--- config.mk ---
export PLATFORM = ihp-sg13g2
export DESIGN_NAME = mem_stage_pipe
export DESIGN_NICKNAME = d
export VERILOG_FILES = /design/src/rtl/mem_stage_pipe.sv
export SDC_FILE = /design/constraint.sdc
export NUM_CORES = 2
export LEC_CHECK = 0
export ABC_AREA = 1
export BUFFER_PORTS_ARGS = -buffer_cell sg13g2_buf_2
export CELL_PAD_IN_SITES_DETAIL_PLACEMENT = 0
export CELL_PAD_IN_SITES_GLOBAL_PLACEMENT = 1
export CORE_ASPECT_RATIO = 1.25
export CORE_UTILIZATION = 30
export CTS_CLUSTER_DIAMETER = 120
export DETAILED_ROUTE_END_ITERATION = 10
export PLACE_DENSITY = 0.53
export SYNTH_ARGS = -nofsm -noshare
export SYNTH_HDL_FRONTEND = slang
export SYNTH_SLANG_ARGS = --single-unit
--- constraint.sdc ---
create_clock -name clk -period 3.25 [get_ports clk]
set_input_delay 0.1625 -clock clk [delete_from_list [all_inputs] [get_ports clk]]
set_output_delay 0.1625 -clock clk [all_outputs]
set_load 0.02 [all_outputs]
--- src/rtl/mem_stage_pipe.sv ---
// Pipelined memory stage: stage-A op register feeding a RAM access and PC resolve,
// then an output register with valid/ready backpressure and saturating ld/st counters.
module mem_stage_pipe #(
    parameter int DW    = 8,
    parameter int AW    = 8,
    parameter int PW    = 8,
    parameter int DEPTH = 256,
    parameter int CW    = 16
) (
    input  logic          clk,
    input  logic          rst_n,
    input  logic          in_valid,
    output logic          in_ready,
    input  logic [PW-1:0] pc_inc,
    input  logic [PW-1:0] pc_alu,
    input  logic [AW-1:0] addr,
    input  logic [DW-1:0] wdata,
    input  logic          pcsrc,
    input  logic          mem_wr,
    input  logic          mem_rd,
    output logic          out_valid,
    input  logic          out_ready,
    output logic [PW-1:0] pc_out,
    output logic [DW-1:0] rd_data,
    output logic [DW-1:0] alu_out,
    output logic          addr_err,
    output logic [CW-1:0] ld_count,
    output logic [CW-1:0] st_count
);
    localparam int IW = (DEPTH > 1) ? $clog2(DEPTH) : 1;

    typedef struct packed {
        logic [PW-1:0] pc_inc;
        logic [PW-1:0] pc_alu;
        logic [AW-1:0] addr;
        logic [DW-1:0] wdata;
        logic          pcsrc;
        logic          mem_wr;
        logic          mem_rd;
    } op_t;

    typedef struct packed {
        logic [PW-1:0] pc;
        logic [DW-1:0] rd_data;
        logic [DW-1:0] alu;
        logic          addr_err;
    } res_t;

    // vld_pipe[0] = stage A valid, vld_pipe[1] = output valid
    logic [1:0]    vld_pipe;
    op_t           op_a;
    res_t          res_q, res_d;
    logic [DW-1:0] ram [DEPTH];

    logic          stall, adv, oor_a, rd_hit, wr_hit;
    logic [IW-1:0] idx_a;

    assign stall    = vld_pipe[1] & ~out_ready;
    assign adv      = ~stall;
    assign in_ready = ~stall;

    // Widen by one bit so DEPTH == 2**AW is representable.
    assign oor_a  = ({1'b0, op_a.addr} >= (AW+1)'(DEPTH));
    assign idx_a  = op_a.addr[IW-1:0];
    assign rd_hit = adv & vld_pipe[0] & op_a.mem_rd & ~oor_a;
    assign wr_hit = adv & vld_pipe[0] & op_a.mem_wr & ~oor_a;

    always_comb begin
        res_d          = '0;
        res_d.pc       = op_a.pcsrc ? op_a.pc_alu : op_a.pc_inc;
        res_d.alu      = DW'(op_a.addr);
        res_d.addr_err = oor_a & (op_a.mem_rd | op_a.mem_wr);
        // Read is combinational, so a simultaneous store returns the old word.
        res_d.rd_data  = (op_a.mem_rd & ~oor_a) ? ram[idx_a] : '0;
    end

    always_ff @(posedge clk or negedge rst_n) begin
        if (!rst_n) begin
            vld_pipe <= '0;
            op_a     <= '0;
            res_q    <= '0;
        end else if (adv) begin
            vld_pipe <= {vld_pipe[0], in_valid};
            op_a     <= '{pc_inc: pc_inc, pc_alu: pc_alu, addr: addr, wdata: wdata,
                          pcsrc: pcsrc, mem_wr: mem_wr, mem_rd: mem_rd};
            // Bubbles leave the previous result fields untouched.
            if (vld_pipe[0])
                res_q <= res_d;
        end
    end

    always_ff @(posedge clk or negedge rst_n) begin
        if (!rst_n) begin
            for (int i = 0; i < DEPTH; i++)
                ram[i] <= '0;
        end else if (wr_hit) begin
            ram[idx_a] <= op_a.wdata;
        end
    end

    always_ff @(posedge clk or negedge rst_n) begin
        if (!rst_n) begin
            ld_count <= '0;
            st_count <= '0;
        end else begin
            if (rd_hit && ld_count != '1)
                ld_count <= ld_count + 1'b1;
            if (wr_hit && st_count != '1)
                st_count <= st_count + 1'b1;
        end
    end

    assign out_valid = vld_pipe[1];
    assign pc_out    = res_q.pc;
    assign rd_data   = res_q.rd_data;
    assign alu_out   = res_q.alu;
    assign addr_err  = res_q.addr_err;

endmodule
Word-level counts from Yosys, hierarchy flattened
Index checks and enable logic that the tools add are counted.
{"block": "totals", "out_inout_bits": 59, "reg_bits": 2141}
{"block": "op_classes", "bitwise": 7, "n_mux": 8, "addsub": 2, "reduce_logical": 4, "n_eq_ne": 2, "n_lt_le_gt_ge": 2}
{"operator": "$bwmux 2048", "count": 1}
{"operator": "$bmux 8 s8", "count": 1}
{"operator": "$demux 8 s8", "count": 1}
{"operator": "$mux 8", "count": 5}
{"operator": "$add 16x1->16 const B", "count": 2}
{"operator": "$ne 16x16->1 const B", "count": 2}
{"operator": "$ge 9x9->1 const B", "count": 1}
{"operator": "$lt 9x1->1 const B", "count": 1}
{"operator": "$not 8->9", "count": 1}
{"operator": "$and 1x1->1", "count": 4}
{"operator": "$logic_and 1x1->1", "count": 3}
{"operator": "$not 1->1", "count": 2}
{"operator": "$reduce_and 2->1", "count": 1}

Longest topological paths before layout
{"block": "depth", "depth_word": 6, "mapped_depth": 20}

Worst setup path before layout
No wires, ideal clock.
{"block": "synth_path", "path_kind": "register to register", "from": "register st_count[0]", "to": "register st_count[5]", "slack_ns": 1.468, "arrival_ns": 1.664, "path_stages_with_launch": 20, "setup_ns": 0.118, "required_time_ns": 3.132, "cell_sequence": "dfrbpq_1 buf_8 nand3_1 buf_4 nor2b_2 nand3_1 nor2b_2 nand3_1 buf_4 nor3_2 inv_2 nor2b_2 buf_8 nand4_1 buf_4 nand2_2 buf_8 buf_16 nand2_2 nand2_1"}
{"block": "synth_between", "elab_chain_len": 2, "word_cells_on_any_way": 3, "classes_between": "add/sub: 1; eq/ne: 1; reduce/logical: 1"}
{"element": "start, declared", "line_no": "28", "text": "output logic [CW-1:0] st_count"}
{"element": "start signal, assigned", "line_no": "109", "text": "st_count <= st_count + 1'b1;"}
{"element": "branches (longest 2 deep; another with $add 16x1->16)"}
Several ways; the timed one is not identified.
A chain may end at the register's enable or synchronous reset.

Final worst setup path
{"block": "layout_path", "from": "register op_a (netlist bit idx_a[0])", "to": "register res_q (netlist bit rd_data[5])"}
{"block": "layout_between", "elab_chain_len": 5}
{"element": "start, declared", "line_no": "51", "text": "op_t op_a;"}
{"element": "start signal, assigned", "line_no": "84", "text": "op_a <= '{pc_inc: pc_inc, pc_alu: pc_alu, addr: addr, wdata: wdata,"}
{"element": "$not 8->9 (not written as such)", "line_no": "74", "text": "res_d.rd_data = (op_a.mem_rd & ~oor_a) ? ram[idx_a] : '0;"}
{"element": "$bmux 8 s8", "line_no": "74"}
{"element": "$mux 8 (not written as such) (2 in a row)", "line_no": "74"}
{"element": "$mux 8", "line_no": "74"}
{"element": "end signal, assigned", "line_no": "88", "text": "res_q <= res_d;"}
{"element": "end, declared", "line_no": "52", "text": "res_t res_q, res_d;"}
Every way passes these cells. The select of a mux whose other input is x is not followed.

==> impl_metrics.env <==
export IMPL_status="finished, violations left"
export IMPL_failed_checks="max-fanout violations"
export IMPL_crit_path_cell_chain="inv_1, nand2_2, buf_8, buf_2, buf_2, buf_1, o21ai_1, nor2_1, nor2_1, nor2_1, nand2_1, nand2_1, nand2_1, nor2_1, nand2_1, nor2_1, nand2_1, nand2_1, nand2_1"
export IMPL_routabilityCongestion=0.4441
export IMPL_setup_reg_to_reg_worst_slack_ns=0.42
export IMPL_hold_path_class="in2reg"
export IMPL_floorplan_rows=231
export IMPL_nNetsFinal=12860
export IMPL_first_pass_grt_wire_length_um=721800
export IMPL_ff2ff_path_depth=19
export IMPL_avgViaCountPerCell=6.652
export IMPL_first_pass_iters=5
export IMPL_switchingPower_w=0.01369
export IMPL_synth_register_bits=2141
export IMPL_post_synth_instance_area_um2=184600
export IMPL_cts_made_buffers=342
export IMPL_dr_total_vias=85690
export IMPL_placement_cell_area_um2=187500
export IMPL_synthesis_instances=11560
export IMPL_yosysUniqueCellTypes=29
export IMPL_timing_final_max_slew_violations=0
export IMPL_path_common_cell="sg13g2_nand2_1"
export IMPL_tap_cells=0
export IMPL_die_w_um=736.6
export IMPL_via_count_of_the_first_global_routing_pass=86730
export IMPL_setup_worst_path_start_class="register"
export IMPL_max_slew_margin_rel_pct=73.88
export IMPL_area_growth_syn_to_layout_pct=11.97
export IMPL_globalRoute_totalOverflow=0
export IMPL_intPower_w=0.05722
export IMPL_leading_cell_type_in_the_layout_fill_and_taps_excluded="sg13g2_nand2_1"
export IMPL_syn_nets=11600
export IMPL_critical_path_peak_fanout=8
export IMPL_finalHoldViolations=0
export IMPL_timing_rr_start="idx_a[0]$_DFFE_PN0N_"
export IMPL_dp_hpwl_um=386800
export IMPL_tritoncts_num_sinks=2141
export IMPL_final_cycle_share_pct=87.06
export IMPL_hold_end="op_a[3]$_DFFE_PN0N_"
export IMPL_grt_use_total_pct=9.417
export IMPL_wirelength_um=508800
export IMPL_max_clock_path_buffers=4
export IMPL_power_leakage_nw=26360
export IMPL_floorplan_core_area_um2=612300
export IMPL_drv_max_cap_violation_count=0
export IMPL_worst_slew_pin_transition_ns=0.6550
export IMPL_worst_clock_skew_ns=0.02369
export IMPL_netlist_top_cells_area="sg13g2_dfrbpq_1 57%, sg13g2_nand2_1 13%, sg13g2_o21ai_1 12%, sg13g2_buf_4 3.9%, sg13g2_nor2_1 3.6%"
export IMPL_num_fill_cells=39860
export IMPL_ioPinCount=98
export IMPL_r2r_end="rd_data[5]$_DFFE_PN0P_"
export IMPL_place_detailed_instances=12410
export IMPL_power_frac_comb_pct=8.0
export IMPL_p_per_area_nw_per_um2=343.3
export IMPL_grt_max_degree=9
export IMPL_fanout_violations=3
export IMPL_hold_depth=4
export IMPL_drc=0
export IMPL_drive_above_1_share_pct=6.323
export IMPL_criticalPathCategory="reg2reg"
export IMPL_p_seq_share_pct=54.5
export IMPL_cts_tree="built"
export IMPL_worst_path_largest_cell_delay_ns=0.24
export IMPL_setup_repair_after_global_routing_missed_its_margin="false"
export IMPL_power_total_w=0.07094
export IMPL_synthFlopType="sg13g2_dfrbpq_1"
export IMPL_critPathArrivalTime_ns=3.17
export IMPL_port_buffer_count=96
export IMPL_final_hold_worst_slack_ns=0.2707
export IMPL_postSynthAreaPerCell_um2=15.96
export IMPL_synth_seq_area_share_pct=56.83
export IMPL_synth_top_cell_area_share_pct=56.83
export IMPL_grt_antenna_before_repair=26
export IMPL_yosys_area_top_type="sg13g2_dfrbpq_1"
export IMPL_setup_viol_count_final=0
export IMPL_synth_yosys_warnings=1
export IMPL_final_cell_count_no_fill=12880
export IMPL_clock_latency_ns=0.47
export IMPL_start_util_pct=30.14
export IMPL_cp_required_ns=3.59
export IMPL_min_period_ns=2.829
export IMPL_layout_common_cells="3,281 x sg13g2_nand2_1, 2,542 x sg13g2_o21ai_1, 2,141 x sg13g2_dfrbpq_1, 1,653 x sg13g2_buf_1, 903 x sg13g2_nor2_1"
export IMPL_final_area_um2=206700
export IMPL_area_of_the_die_um2=671700
export IMPL_clockPowerShare_pct=37.4
export IMPL_clock_root_buffer="sg13g2_buf_16"
export IMPL_hold_path_startpoint="wdata[0]"
export IMPL_chipHeight_um=912.0
export IMPL_drt_wirelength_per_cell_um=39.50
export IMPL_ir_drop_v=0.02628
export IMPL_worst_path_max_delay_cell="sg13g2_nand2_1"
export IMPL_post_cts_setup_buffers=0
export IMPL_critical_path_endpoint_type="register"
export IMPL_drt_iter0_markers=5003
export IMPL_cts_htree_levels=6
export IMPL_ant_nets=0
export IMPL_power_share_switching_pct=19.30
export IMPL_max_freq_mhz=353.4
export IMPL_worst_setup_hold_path_clk_slew_ns=0.03
[registers in the layout (all words and copies together) (netlist names)]
name and flops:
ld_count 16, ram 2048, pc_out 8, vld_pipe 2, idx_a 8, rd_data 8, op_a 27, st_count 16
alu_out 8
[synth_stat cells, types with 24 or more instances]
master / count
sg13g2_nor2_1: 904
sg13g2_a22oi_1: 505
sg13g2_inv_1: 539
sg13g2_dfrbpq_1: 2141
sg13g2_nand2_1: 3284
sg13g2_o21ai_1: 2542
sg13g2_nand3_1: 50
sg13g2_buf_8: 24
sg13g2_buf_1: 360
sg13g2_buf_4: 495
sg13g2_buf_2: 304
sg13g2_a21oi_1: 306
[kinds of logic (layout without fill, tap and decap cells)]
logic type / count (synthesis) / after routing / share of synthesized area [%]
AOI/OAI and AO/OA: 3355 / 3355 / 16.98
xor gates and xnor gates: 17 / 17 / 0.1337
buffers and inverters: 1731 / 3043 / 8.817
DFF: 2141 / 2141 / 56.83
muxes: 17 / 17 / 0.1671
other: 1 / 9 / 0.003932
and+or+nand+nor: 4300 / 4300 / 17.07
[area by class of cell]
type | count | area [um^2] | share of cell area, %
Antenna cell | 8 | 43.55 | 0.02107
Clock buffer | 395 | 17900 | 8.659
Clock inverter | 1 | 7.258 | 0.003512
Inverter | 544 | 2970 | 1.437
Multi-Input combinational cell | 7689 | 63440 | 30.70
Sequential cell | 2141 | 104900 | 50.75
Tie cell | 1 | 7.258 | 0.003512
Timing Repair Buffer | 2103 | 17420 | 8.429
[worst max path at each step]
stage,from,cells after the start,endpoint,slack [ns]
2_1_floorplan,st_count[0]$_DFFE_PN0P_,19,st_count[5]$_DFFE_PN0P_,1.47
3_3_place_gp,idx_a[2]$_DFFE_PN0N_,7,ram[1171]$_DFFE_PN0P_,-0.12
3_5_place_dp,idx_a[2]$_DFFE_PN0N_,7,ram[1171]$_DFFE_PN0P_,-0.1
4_1_cts,idx_a[1]$_DFFE_PN0N_,15,rd_data[1]$_DFFE_PN0P_,0.11
5_1_grt,idx_a[0]$_DFFE_PN0N_,12,ram[1171]$_DFFE_PN0P_,0.04
6_report,idx_a[0]$_DFFE_PN0N_,19,rd_data[5]$_DFFE_PN0P_,0.42
[metrics by stage]
stage | utilization [%] | setup TNS, ns | worst slack (ns)
3_5_place_dp | 30.62 | -0.3523 | -0.09511
4_1_cts | 33.71 | 0 | 0.1097
5_1_grt | 33.75 | 0 | 0.04406
3_3_place_gp | 30.62 | -0.7979 | -0.1198
6_report | 33.75 | 0 | 0.4205
2_1_floorplan | - | 0 | 1.468
[worst max-delay path, delay by kind of cell, from the launching register on]
kind	cells	cell delay [ns]
buffers and inverters	5	0.91
AND/OR/NAND/NOR	13	1.45
AO/OA/AOI/OAI	1	0.11
flip-flops	1	0.22
[power groups by stage]
stage / clock (W) / combinational (W) / sequential [W]
floorplan: 0 / 0.00276 / 0.0389
finish: 0.0266 / 0.00569 / 0.0387
CTS: 0.0266 / 0.00580 / 0.0387
global route: 0.0276 / 0.00636 / 0.0388
global placement: 0 / 0.00569 / 0.0389
detailed placement: 0 / 0.00572 / 0.0390
[timing repair]
action | CTS | global route
hold buffers | 62 | 10
endpoints found under the setup margin | 17 | 9
gates cloned | 0 | 0
pin swaps | 0 | 0
resized for setup | 2 | 3
endpoints found under the hold margin | 38 | 10
[layer usage]
metal / GRT usage (%) / routed length (um) / vias up
Metal1: - / - / 42130
Metal5: 0.02596 / 876 / -
Metal4: 0.1180 / 14740 / 21
Metal2: 23.19 / 269400 / 41850
Metal3: 15.02 / 223800 / 1684
Note: power is estimated with default switching activity, not from simulation.
